[src/rtl/decompressor_feed_if.sv]
// Byte-stream and item-issue signals between the LZRW1 feed controller and its neighbours.
// master = feed controller side, slave = byte source / decompressor side.
interface decompressor_feed_if;
  logic [7:0]  in_byte;
  logic        in_valid;
  logic        in_ready;
  logic [15:0] dec_data_in;
  logic        dec_control_word_in;
  logic        dec_data_in_valid;
  logic        dec_busy;
  logic        dec_out_valid;

  modport master (
    input  in_byte,
    input  in_valid,
    output in_ready,
    output dec_data_in,
    output dec_control_word_in,
    output dec_data_in_valid,
    input  dec_busy,
    input  dec_out_valid
  );

  modport slave (
    output in_byte,
    output in_valid,
    input  in_ready,
    input  dec_data_in,
    input  dec_control_word_in,
    input  dec_data_in_valid,
    output dec_busy,
    output dec_out_valid
  );
endinterface

[src/rtl/decompressor_feed_ctrl.sv]
// Turns a raw LZRW1 compressed byte stream into literal/copy items for decompressor_top.
// Optional DECOMP_FEED_STATS_EN adds items_issued / bytes_out counters.
module decompressor_feed_ctrl #(
  parameter int unsigned LEN_WIDTH = 16
) (
  input  logic                 clock,
  input  logic                 reset,
  decompressor_feed_if.master  feed,
  input  logic                 start,
  input  logic [LEN_WIDTH-1:0] job_len,
  output logic                 ctrl_busy,
  output logic                 done,
`ifdef DECOMP_FEED_STATS_EN
  output logic [LEN_WIDTH-1:0] items_issued,
  output logic [LEN_WIDTH-1:0] bytes_out,
`endif
  output logic                 err
);

  typedef enum logic [3:0] {
    StIdle,
    StCwLo,
    StCwHi,
    StItemB0,
    StItemB1,
    StIssue,
    StGap,
    StDrain,
    StFin
  } state_e;

  state_e               state_q, state_d;
  logic [LEN_WIDTH-1:0] remaining_q, remaining_d;
  logic [15:0]          cw_q, cw_d;
  logic [3:0]           k_q, k_d;
  logic [7:0]           b0_q, b0_d;
  logic [15:0]          data_q, data_d;
  logic                 flag_q, flag_d;
  logic                 err_q, err_d;

  logic                 in_ready_w;
  logic                 accept;
  logic                 rem_last;
  logic [LEN_WIDTH-1:0] rem_dec;

  // in_ready is a pure function of state so it never loops back through in_valid.
  always_comb begin
    in_ready_w = 1'b0;
    unique case (state_q)
      StCwLo, StCwHi, StItemB0, StItemB1: in_ready_w = 1'b1;
      default:                             in_ready_w = 1'b0;
    endcase
  end

  assign accept   = feed.in_valid & in_ready_w;
  assign rem_dec  = remaining_q - LEN_WIDTH'(1);
  assign rem_last = (remaining_q == LEN_WIDTH'(1));

  always_comb begin
    state_d     = state_q;
    remaining_d = remaining_q;
    cw_d        = cw_q;
    k_d         = k_q;
    b0_d        = b0_q;
    data_d      = data_q;
    flag_d      = flag_q;
    err_d       = err_q;

    unique case (state_q)
      StIdle: begin
        if (start) begin
          remaining_d = job_len;
          err_d       = 1'b0;
          state_d     = (job_len == '0) ? StFin : StCwLo;
        end
      end

      StCwLo: begin
        if (accept) begin
          cw_d[7:0]   = feed.in_byte;
          remaining_d = rem_dec;
          if (rem_last) begin
            err_d   = 1'b1;
            state_d = StDrain;
          end else begin
            state_d = StCwHi;
          end
        end
      end

      StCwHi: begin
        if (accept) begin
          cw_d[15:8]  = feed.in_byte;
          remaining_d = rem_dec;
          k_d         = 4'd0;
          // A control word with nothing after it is a legal empty group.
          state_d     = rem_last ? StDrain : StItemB0;
        end
      end

      StItemB0: begin
        if (accept) begin
          remaining_d = rem_dec;
          if (!cw_q[k_q]) begin
            data_d  = {8'h00, feed.in_byte};
            flag_d  = 1'b0;
            state_d = StIssue;
          end else begin
            b0_d = feed.in_byte;
            if (rem_last) begin
              err_d   = 1'b1;
              state_d = StDrain;
            end else begin
              state_d = StItemB1;
            end
          end
        end
      end

      StItemB1: begin
        if (accept) begin
          remaining_d = rem_dec;
          data_d      = {b0_q, feed.in_byte};
          flag_d      = 1'b1;
          state_d     = StIssue;
        end
      end

      StIssue: begin
        if (!feed.dec_busy) begin
          state_d = StGap;
        end
      end

      // Dead cycle: the decompressor may raise busy only the cycle after acceptance.
      StGap: begin
        if (remaining_q == '0) begin
          state_d = StDrain;
        end else if (k_q == 4'd15) begin
          state_d = StCwLo;
        end else begin
          k_d     = k_q + 4'd1;
          state_d = StItemB0;
        end
      end

      StDrain: begin
        if (!feed.dec_busy) begin
          state_d = StFin;
        end
      end

      StFin: begin
        state_d = StIdle;
      end

      default: begin
        state_d = StIdle;
      end
    endcase
  end

  always_ff @(posedge clock) begin
    if (reset) begin
      state_q     <= StIdle;
      remaining_q <= '0;
      cw_q        <= '0;
      k_q         <= '0;
      b0_q        <= '0;
      data_q      <= '0;
      flag_q      <= 1'b0;
      err_q       <= 1'b0;
    end else begin
      state_q     <= state_d;
      remaining_q <= remaining_d;
      cw_q        <= cw_d;
      k_q         <= k_d;
      b0_q        <= b0_d;
      data_q      <= data_d;
      flag_q      <= flag_d;
      err_q       <= err_d;
    end
  end

  assign feed.in_ready            = in_ready_w;
  assign feed.dec_data_in         = data_q;
  assign feed.dec_control_word_in = flag_q;
  assign feed.dec_data_in_valid   = (state_q == StIssue);
  assign ctrl_busy                = (state_q != StIdle);
  assign done                     = (state_q == StFin);
  assign err                      = (state_q == StFin) & err_q;

`ifdef DECOMP_FEED_STATS_EN
  logic                 job_start;
  logic                 issue_fire;
  logic [LEN_WIDTH-1:0] items_q;
  logic [LEN_WIDTH-1:0] bytes_q;

  assign job_start  = (state_q == StIdle) & start;
  assign issue_fire = (state_q == StIssue) & ~feed.dec_busy;

  always_ff @(posedge clock) begin
    if (reset || job_start) begin
      items_q <= '0;
      bytes_q <= '0;
    end else begin
      if (issue_fire) begin
        items_q <= items_q + LEN_WIDTH'(1);
      end
      if (feed.dec_out_valid && ctrl_busy) begin
        bytes_q <= bytes_q + LEN_WIDTH'(1);
      end
    end
  end

  assign items_issued = items_q;
  assign bytes_out    = bytes_q;
`endif

endmodule

[src/flat_wrapper.sv]
// flat-port wrapper written by rule: the top's interface ports become plain ports
module decompressor_feed_ctrl_flat 
#(
  parameter int unsigned LEN_WIDTH = 16
)
  (clock, reset, start, job_len, ctrl_busy, done, err, feed_in_byte, feed_in_valid, feed_in_ready, feed_dec_data_in, feed_dec_control_word_in, feed_dec_data_in_valid, feed_dec_busy, feed_dec_out_valid);
  decompressor_feed_if feed_i ();
  input  logic clock;
  input  logic reset;
  input  logic start;
  input  logic [LEN_WIDTH-1:0] job_len;
  output logic ctrl_busy;
  output logic done;
  output logic err;
  input wire logic [$bits(feed_i.in_byte)-1:0] feed_in_byte;
  input wire logic [$bits(feed_i.in_valid)-1:0] feed_in_valid;
  output wire logic [$bits(feed_i.in_ready)-1:0] feed_in_ready;
  output wire logic [$bits(feed_i.dec_data_in)-1:0] feed_dec_data_in;
  output wire logic [$bits(feed_i.dec_control_word_in)-1:0] feed_dec_control_word_in;
  output wire logic [$bits(feed_i.dec_data_in_valid)-1:0] feed_dec_data_in_valid;
  input wire logic [$bits(feed_i.dec_busy)-1:0] feed_dec_busy;
  input wire logic [$bits(feed_i.dec_out_valid)-1:0] feed_dec_out_valid;
  assign feed_i.in_byte = feed_in_byte;
  assign feed_i.in_valid = feed_in_valid;
  assign feed_in_ready = feed_i.in_ready;
  assign feed_dec_data_in = feed_i.dec_data_in;
  assign feed_dec_control_word_in = feed_i.dec_control_word_in;
  assign feed_dec_data_in_valid = feed_i.dec_data_in_valid;
  assign feed_i.dec_busy = feed_dec_busy;
  assign feed_i.dec_out_valid = feed_dec_out_valid;
  decompressor_feed_ctrl #(.LEN_WIDTH(LEN_WIDTH)) u_core (.clock(clock), .reset(reset), .feed(feed_i), .start(start), .job_len(job_len), .ctrl_busy(ctrl_busy), .done(done), .err(err));
endmodule
[config.mk]
export PLATFORM = asap7
export DESIGN_NAME = decompressor_feed_ctrl_flat
export DESIGN_NICKNAME = d
export VERILOG_FILES = /design/src/rtl/decompressor_feed_if.sv /design/src/rtl/decompressor_feed_ctrl.sv /design/src/flat_wrapper.sv
export SDC_FILE = /design/constraint.sdc
export NUM_CORES = 1
export LEC_CHECK = 0
export BUFFER_PORTS_ARGS = -buffer_cell BUFx3_ASAP7_75t_R
export CORE_ASPECT_RATIO = 2
export CORE_UTILIZATION = 36
export CORNER = TC
export DETAILED_ROUTE_END_ITERATION = 16
export HOLD_SLACK_MARGIN = 15.0
export PLACE_DENSITY = 0.68
export SETUP_SLACK_MARGIN = 20.0
export SLEW_MARGIN = 20
export SYNTH_ARGS = -nofsm -noshare
export SYNTH_HDL_FRONTEND = slang
export SYNTH_SLANG_ARGS = --single-unit
[constraint.sdc]
# times in ps, capacitances in fF
create_clock -name clock -period 570 [get_ports clock]
set_clock_uncertainty 15 [all_clocks]
set_input_delay 114 -clock clock [delete_from_list [all_inputs] [get_ports clock]]
set_output_delay 114 -clock clock [all_outputs]
set_load 1 [all_outputs]
==> run metrics, run 1 <==
status finished, final reports clean; Syn. warnings 1; FFs w/ async S/R, synth 0%; clk root buf BUFx4; DIE HEIGHT 19.4 um; CP Launch Type flop; worst-path fanout max 14; CP Class reg -> out; Die Wd 10.7 um; Syn Nets 475; critical path's slowest cell DFFHQNx1; pre-CTS setup slack 144 ps; # setup viols final 0; DRC 0; Max VDD drop 0.00259 V; CP peak stage delay 98 ps; setup repair bufs after CTS 0; largest net degree at the start of global routing 31; Synth area leader DFFHQNx1; Logic pwr share 52.0%; # fillers 774; Fin. Hold Viols 0; hold path cells 1; Core Rows 64; Num CTS Buffers 9; most frequent cells after synthesis DFFHQNx1 (66), INVx1 (55), AO21x1 (40); final hold slack 42.0 ps; share of cells above drive strength 1 37.1%; final net count 507; area of the multi-input gates 30.2 um2; first-pass GRT wire length 1780 um; DRT Pass-1 Iters 3; Vias/cell 6.80; area grow syn2layout 13.1%; I/O pin cnt 52; Worst Reg-to-Reg Cells 5; Max-Cap Viols 0; sw frac 40.2%; M4 WL post-DR 87 um; Clk Latency, worst-skew pair 64 ps; Placer Congestion 0.543; M2 Wirelength 431 um; fin util 41.5%; ant diodes 0; Final period util 76.9%; TritonCTS clock tree done; vias in the first global route 3809; CP cell instances AND2x2, AND3x1, INVx1, BUFx3; Slew @ Worst Pin 226 ps; initial DRC count 107; required time of the critical path 441 ps; share of the synthesized area in the top cell type 35.2%; # clock sinks 66; CTS Hold Bufs 0; arrival time worst endpoint 309 ps; WL/cell 1.82 um; GRT Residual Overflow 0; top_reg_cell synth DFFHQNx1; setup tns final 0 ps; internal power 395 uW; Netlist cell types 35; Clock Path Buffers 2; FF/Latch Area 19.2 um2; via count 4150; Flop pwr share 33.9%; synthesized flop and latch total 66; power consumption 660 uW; Avg Inst Size Synth 0.123 um2; core area 149 um2; Slew Viols, Final 0; die area 208 um2; clock group share of total power 14.1%; Synth Cell Area 54.7 um2; H-tree depth 3; RSZ-0062 raised after global routing no; dpl hpwl 794 um; Lkg Pwr 0.0556 uW; Post-CTS Resized 0; largest cells by area after synthesis DFFHQNx1 (35%), OA211x2 (8.3%), AO21x1 (6.4%), AND2x2 (5.8%), NAND2x1 (4.5%); CP endpoint kind primary output; Cells after Synth 445; Worst slew margin 29.3%; Reg clk slew, reported paths 24 ps; Post-Route WL 1110 um; Total GRT Usage 6.57%; Final Worst Setup Slack 132 ps; M3 wire length 547 um; Seq/Total Area, Yosys 35.2%; Final ANT Viol Nets 0; min cycle time layout 438 ps; Hold Path Class reg -> reg; most numerous cell in the Yosys netlist DFFHQNx1; Cell Pwr Density 10700 nW/um2; switching power 265 uW; achievable frequency 2.28 GHz; Starting Density 36.7%; IO buf count 50
placed cells by master (no fill, tap or decap), drive strengths merged, types with 16 or more instances in the layout:
master | Yosys | routed
AND2 | 36 | 36
AND3 | 17 | 17
AO21 | 40 | 40
BUF | 33 | 63
DFFHQN | 66 | 66
INV | 56 | 63
NAND2 | 28 | 28
NOR2 | 16 | 16
OA21 | 20 | 20
OA211 | 39 | 39
OR4 | 16 | 16
sequential cells by signal, summed over array words and instances, names as in the netlist:
name,flops
u_core.k_q,4
u_core.feed.dec_control_word_in,1
u_core.err_q,1
u_core.cw_q,16
u_core.b0_q,8
u_core.feed.dec_data_in,16
u_core.state_q,4
u_core.remaining_q,16
power groups by stage:
stage | sequential, uW | clock, uW | combinational (uW)
6_report | 224 | 92.9 | 343
5_1_grt | 226 | 98.4 | 358
3_3_place_gp | 229 | 0 | 339
2_1_floorplan | 216 | 0 | 316
4_1_cts | 223 | 94.4 | 342
3_5_place_dp | 230 | 0 | 341
per-layer routing:
| layer | up-vias | part of all wire, % | global-route usage [%] |
|---|---|---|---|
| M7 | - | 0 | 0 |
| M3 | 193 | 49 | 12.9 |
| M2 | 2264 | 39 | 14.3 |
| M4 | 42 | 7.8 | 2.15 |
| M6 | 0 | 0 | 0 |
| M1 | 1651 | - | - |
| M5 | 0 | 3.9 | 2.63 |
path summary, 6_finish.rpt:
| kind | startpoint | end | slack, ps |
|---|---|---|---|
| worst max-delay path | u_core.state_q[0]$_SDFFE_PP0P_ | ctrl_busy | 132 |
| worst min-delay path | u_core.err_q$_SDFFE_PP0P_ | u_core.err_q$_SDFFE_PP0P_ | 42 |
| worst max register to register | u_core.state_q[3]$_SDFFE_PP0P_ | u_core.remaining_q[7]$_SDFFE_PP0P_ | 156 |
| worst min register to register | u_core.err_q$_SDFFE_PP0P_ | u_core.err_q$_SDFFE_PP0P_ | 42 |
worst max-delay path: cells and delay by family (launching register included):
| kind | cells | cell delay [ps] |
|---|---|---|
| buffers and inverters | 2 | 74 |
| and+or+nand+nor | 2 | 69 |
| DFF | 1 | 98 |
through the flow:
| step | instance area (um2) | instances |
|---|---|---|
| 3_5_place_dp | 60.3 | 594 |
| 5_1_grt | 61.9 | 610 |
| 2_1_floorplan | 54.7 | 445 |
| 4_1_cts | 61.9 | 610 |
| 6_report | 61.9 | 610 |
| 3_3_place_gp | 60.3 | 594 |
logic make-up after synthesis:
family | count (synthesis) | synth area share (%)
fa+ha+maj | 1 | 0.240
flops | 66 | 35.2
buf+inv | 89 | 9.70
xor+xnor | 3 | 0.879
compound gates | 148 | 30.1
simple gates | 138 | 23.9
layout make-up:
class / instances / share of cell area (%)
Tap cell: 128 / 6.03
Timing Repair Buffer: 54 / 7.63
Inverter: 56 / 3.98
Multi-Input combinational cell: 290 / 48.7
Clock buffer: 9 / 1.48
Sequential cell: 66 / 31.1
Clock inverter: 7 / 1.06
Power figures use the tool's default switching activity.
==> run 2, diff against run 1 <==
- clock period: 570 -> 454 ps (I/O delays scaled with it)
==> run 2 against run 1 <==
Effect of this change: register-to-register slack worse by 95 ps; clock-buffer cell count is 1 higher; utilization is 0.97 points higher; die area stayed put; critical path depth is 1 higher; setup slack worse by 83 ps; first-iteration DRC count is 23% higher; design area is 2.3% higher; via count is 1.3% lower; clock power is 53% higher; worst hold slack worse by 16 ps; critical endpoint unchanged.
==> run metrics, run 2 (synthesized netlist as in run 1, its figures left out) <==
Hold Path Class in -> reg; clock group share of total power 16.6% (+2.5 points); Post-CTS Resized 0 (unchanged); Max VDD drop 0.00354 V (+37%); Reg clk slew, reported paths 25 ps (about the same); H-tree depth 3 (unchanged); Clk Latency, worst-skew pair 64 ps (about the same); Logic pwr share 51.2% (-0.8 points); IO buf count 50 (unchanged); Critical R2R Capture u_core.feed.dec_data_in[14]$_SDFFE_PP0P_; final net count 511 (+0.79%); Fin. Hold Viols 0 (unchanged); Starting Density 36.7% (unchanged); DRT Pass-1 Iters 4 (+1); hold path cells 2 (+1); Total GRT Usage 6.71% (+0.13 points); Post-Route WL 1130 um (+1.4%); cell total after placement 598 (+0.67%); placed cell area 60.7 um2 (+0.68%); Max-Cap Viols 0 (unchanged); I/O pin cnt 52 (unchanged); DRC 0 (unchanged); worst-path fanout max 13 (-1); arrival time worst endpoint 299 ps (-10 ps); CTS Hold Bufs 0 (unchanged); Core Rows 64 (unchanged); most frequent cells in the layout DFFHQNx1 (66), BUFx3 (57), INVx1 (55); hold path endpoint u_core.err_q$_SDFFE_PP0P_; final instance area 63.4 um2 (+2.3%); RR Startpoint u_core.k_q[1]$_SDFFE_PP0P_; status finished, final reports clean; power consumption 857 uW (+30%); Vias/cell 6.67 (-1.9%); Worst slew margin 60.4% (+31 points); dpl hpwl 788 um (-0.72%); CP Class reg -> out; largest net degree at the start of global routing 45 (+45%); clk root buf BUFx4; CP endpoint kind primary output; Finished Layout Cells 614 (+0.66%); Slew Viols, Final 0 (unchanged); Final period util 89.1%; RSZ-0062 raised after global routing no; sw frac 39.3% (-0.82 points); Die Wd 10.7 um (unchanged); ant diodes 0 (unchanged); initial DRC count 132 (+23%); Slew @ Worst Pin 127 ps (-99.7 ps); setup tns final 0 ps (unchanged); die area 208 um2 (unchanged); Cell Pwr Density 13500 nW/um2 (+27%); Flop pwr share 32.1% (-1.8 points); r2r setup slk 61 ps (-95 ps); worst hold start start; DIE HEIGHT 19.4 um (unchanged); via count 4096 (-1.3%); Placer Congestion 0.558 (+2.7%); fin util 42.4% (+0.97 points); switching power 337 uW (+27%); Final ANT Viol Nets 0 (unchanged); achievable frequency 2.47 GHz; core area 149 um2 (unchanged); most common cell after layout, fill and taps aside DFFHQNx1; setup repair bufs after CTS 0 (unchanged); first-pass GRT wire length 1810 um (+1.8%); area grow syn2layout 15.8%; min cycle time layout 405 ps; CP Launch Type flop; Clock Path Buffers 2 (unchanged); Worst Reg-to-Reg Cells 6 (+1); GRT Residual Overflow 0 (unchanged); WL/cell 1.83 um (+0.78%); Num CTS Buffers 9 (unchanged); # setup viols final 0 (unchanged); share of cells above drive strength 1 37.7% (+0.52 points); # clock sinks 66 (unchanged); vias in the first global route 3886 (+2.0%); Lkg Pwr 0.0571 uW (+2.7%); required time of the critical path 348 ps (-93 ps); TritonCTS clock tree done; internal power 520 uW (+32%)
run 2: cell types whose count changed in the layout (fill, tap and decap cells not counted):
| cell | change |
|---|---|
| BUFx3 | +3 |
| BUFx6f | +1 |
| INVx3 | -2 |
| INVx5 | -1 |
| CKINVDCx5p33 | +3 |
| INVx6 | -1 |
| BUFx24 | +1 |
run 2: area by class of cell:
class | instances | area, um2
fillers | 762 | 85.9
clock buffers | 10 | 1.36
clock inverters | 6 | 1.25
inverters | 56 | 2.46
multi-input cells | 290 | 30.2
flip-flops and latches | 66 | 19.2
well taps | 128 | 3.73
repair buffers | 58 | 5.13
run 2: how the worst max path moves through the flow:
stage,slack (ps),startpoint,cells after the start,endpoint
2_1_floorplan,134,u_core.k_q[0]$_SDFFE_PP0P_,8,u_core.b0_q[6]$_SDFFE_PP0P_
3_3_place_gp,73,u_core.k_q[1]$_SDFFE_PP0P_,6,u_core.feed.dec_data_in[4]$_SDFFE_PP0P_
3_5_place_dp,73,u_core.k_q[1]$_SDFFE_PP0P_,6,u_core.feed.dec_data_in[14]$_SDFFE_PP0P_
4_1_cts,48,u_core.state_q[0]$_SDFFE_PP0P_,5,ctrl_busy
5_1_grt,36,u_core.state_q[0]$_SDFFE_PP0P_,5,ctrl_busy
6_report,49,u_core.state_q[0]$_SDFFE_PP0P_,5,ctrl_busy
run 2: power by group through the flow:
stage | combinational (uW) | clock, uW | sequential, uW
after floorplan | 397 | 0 | 272
after global routing | 459 | 150 | 278
after global placement | 434 | 0 | 283
final | 439 | 142 | 275
after CTS | 439 | 144 | 275
after detailed placement | 437 | 0 | 283
run 2: critical path: stages, from the launching register on:
cell,delay (ps)
DFFHQNx1,66
BUFx3,35
AND2x2,28
AND3x1,29
INVx1,40
BUFx3,35
run 2: stage by stage:
| step | worst slack, ps | hold slack (ps) |
|---|---|---|
| after floorplan | 134 | 40.8 |
| after global placement | 72.8 | 42.6 |
| after detailed placement | 72.8 | 43.1 |
| after CTS | 48.2 | 25.4 |
| after global routing | 36.3 | 24.9 |
| final | 49.3 | 26.4 |
run 2: layer usage:
| metal | vias up | wire [um] | track usage, % |
|---|---|---|---|
| M2 | 2171 | 429 | 15.1 |
| M4 | 37 | 90 | 1.97 |
| M1 | 1659 | - | - |
| M6 | 0 | 0 | 0 |
| M5 | 0 | 41 | 2.42 |
| M7 | - | 0 | 0 |
| M3 | 229 | 563 | 13.2 |
==> run 3, diff against run 2 <==
- CORE_MARGIN: unset -> 3
==> run 3 against run 2 <==
Effect of this change: via count rose by 0.93%; die area grew 66%; largest cell class unchanged; critical path depth stayed put; non-clock buffer count up 2; combinational power increased by 2%; critical path type unchanged; routed wire length rose by 14%; design area decreased by 0.12%.
==> run metrics, run 3 (synthesized netlist as in run 1, its figures left out) <==
Post-CTS Resized 0 (unchanged); DRC 0 (unchanged); required time of the critical path 348 ps (about the same); Max-Cap Viols 0 (unchanged); Total GRT Usage 4.49% (-2.2 points); Final ANT Viol Nets 0 (unchanged); clk root buf BUFx4; CP Class reg -> out; TritonCTS clock tree done; H-tree depth 3 (unchanged); M3 wire length 681 um (+21%); IO buf count 50 (unchanged); fin util 43.1% (+0.62 points); Cell Pwr Density 14000 nW/um2 (+3.8%); DRT Pass-1 Iters 6 (+2); M2 Wirelength 404 um (-5.8%); CP Launch Type flop; Clock Path Buffers 2 (unchanged); via count 4134 (+0.93%); Clk Latency, worst-skew pair 64 ps (about the same); ant diodes 0 (unchanged); M4 WL post-DR 146 um (+62%); share of cells above drive strength 1 37.9% (+0.26 points); Die Wd 14.7 um (+37%); worst-path fanout max 13 (unchanged); final net count 513 (+0.39%); Fin. Hold Viols 0 (unchanged); Slew Viols, Final 0 (unchanged); r2r setup slk 63 ps (+2 ps); Lkg Pwr 0.0582 uW (+1.9%); # setup viols final 0 (unchanged); DIE HEIGHT 23.4 um (+21%); core area 147 um2 (-1.6%); RSZ-0062 raised after global routing no; CP endpoint kind primary output; Num CTS Buffers 9 (unchanged); Reg clk slew, reported paths 24 ps (about the same); # clock sinks 66 (unchanged); Worst slew margin 62.4% (+2.0 points); setup tns final 0 ps (unchanged); arrival time worst endpoint 298 ps (about the same); CTS Hold Bufs 0 (unchanged); largest net degree at the start of global routing 31 (-31%); Finished Layout Cells 614 (unchanged); first-pass GRT wire length 2000 um (+11%); most frequent cells in the layout DFFHQNx1 (66), BUFx3 (59), INVx1 (55); min cycle time layout 404 ps (-0.840 ps); Post-Route WL 1290 um (+14%); status finished, final reports clean; achievable frequency 2.48 GHz (+0.21%); Final period util 89.0% (-0.18 points); WL/cell 2.10 um (+14%); Slew @ Worst Pin 120 ps (-6.34 ps); Placer Congestion 0.539 (-3.3%); Hold Path Class in -> reg; Vias/cell 6.73 (+0.93%); die area 345 um2 (+66%); vias in the first global route 3958 (+1.9%); cell total after placement 598 (unchanged); dpl hpwl 996 um (+26%); initial DRC count 157 (+19%); setup repair bufs after CTS 0 (unchanged); area grow syn2layout 15.6%; most common cell after layout, fill and taps aside DFFHQNx1; Starting Density 37.2% (+0.58 points); I/O pin cnt 52 (unchanged); Core Rows 63 (-1.6%); Max VDD drop 0.00358 V (+1.0%); GRT Residual Overflow 0 (unchanged)
run 3: worst max-delay path, stage by stage, from the launching register on:
cell and delay, ps:
DFFHQNx1 64, BUFx3 35, AND2x2 30, AND3x1 28
INVx1 40, BUFx3 36
run 3: path summary, 6_finish.rpt:
check / start / endpoint / depth (start not counted)
worst max-delay path: u_core.state_q[0]$_SDFFE_PP0P_ / ctrl_busy / 5
worst min-delay path: start / u_core.err_q$_SDFFE_PP0P_ / 2
worst max register to register: u_core.k_q[0]$_SDFFE_PP0P_ / u_core.feed.dec_data_in[14]$_SDFFE_PP0P_ / 6
worst min register to register: u_core.err_q$_SDFFE_PP0P_ / u_core.err_q$_SDFFE_PP0P_ / 1
run 3: power breakdown:
part	internal [uW]	switching (uW)	total (uW)
registers	237	37.1	274
clock network	94.0	72.0	166
logic	219	230	448
total	550	339	888
run 3: stage by stage:
stage	hold slack [ps]	total power, uW	worst slack (ps)	cell area (um2)
detailed placement	44.0	728	72.9	60.9
global route	25.7	919	37.5	63.3
floorplan	40.8	669	134	54.7
global placement	43.5	723	75.1	60.9
finish	26.4	888	50.2	63.3
CTS	25.0	890	50.3	63.3
run 3: area by class of cell:
cell class | count | area [um2]
Clock buffer | 12 | 2.00
Clock inverter | 4 | 0.423
Fill cell | 761 | 83.7
Inverter | 56 | 2.46
Multi-Input combinational cell | 290 | 30.2
Sequential cell | 66 | 19.2
Tap cell | 126 | 3.67
Timing Repair Buffer | 60 | 5.31
run 3: metal layers:
metal | track usage, % | part of all wire (%) | vias up
M1 | - | - | 1663
M2 | 7.86 | 31 | 2214
M3 | 9.68 | 53 | 218
M4 | 2.38 | 11 | 39
M5 | 1.86 | 4.4 | 0
M6 | 0 | 0 | 0
M7 | 0 | 0 | -
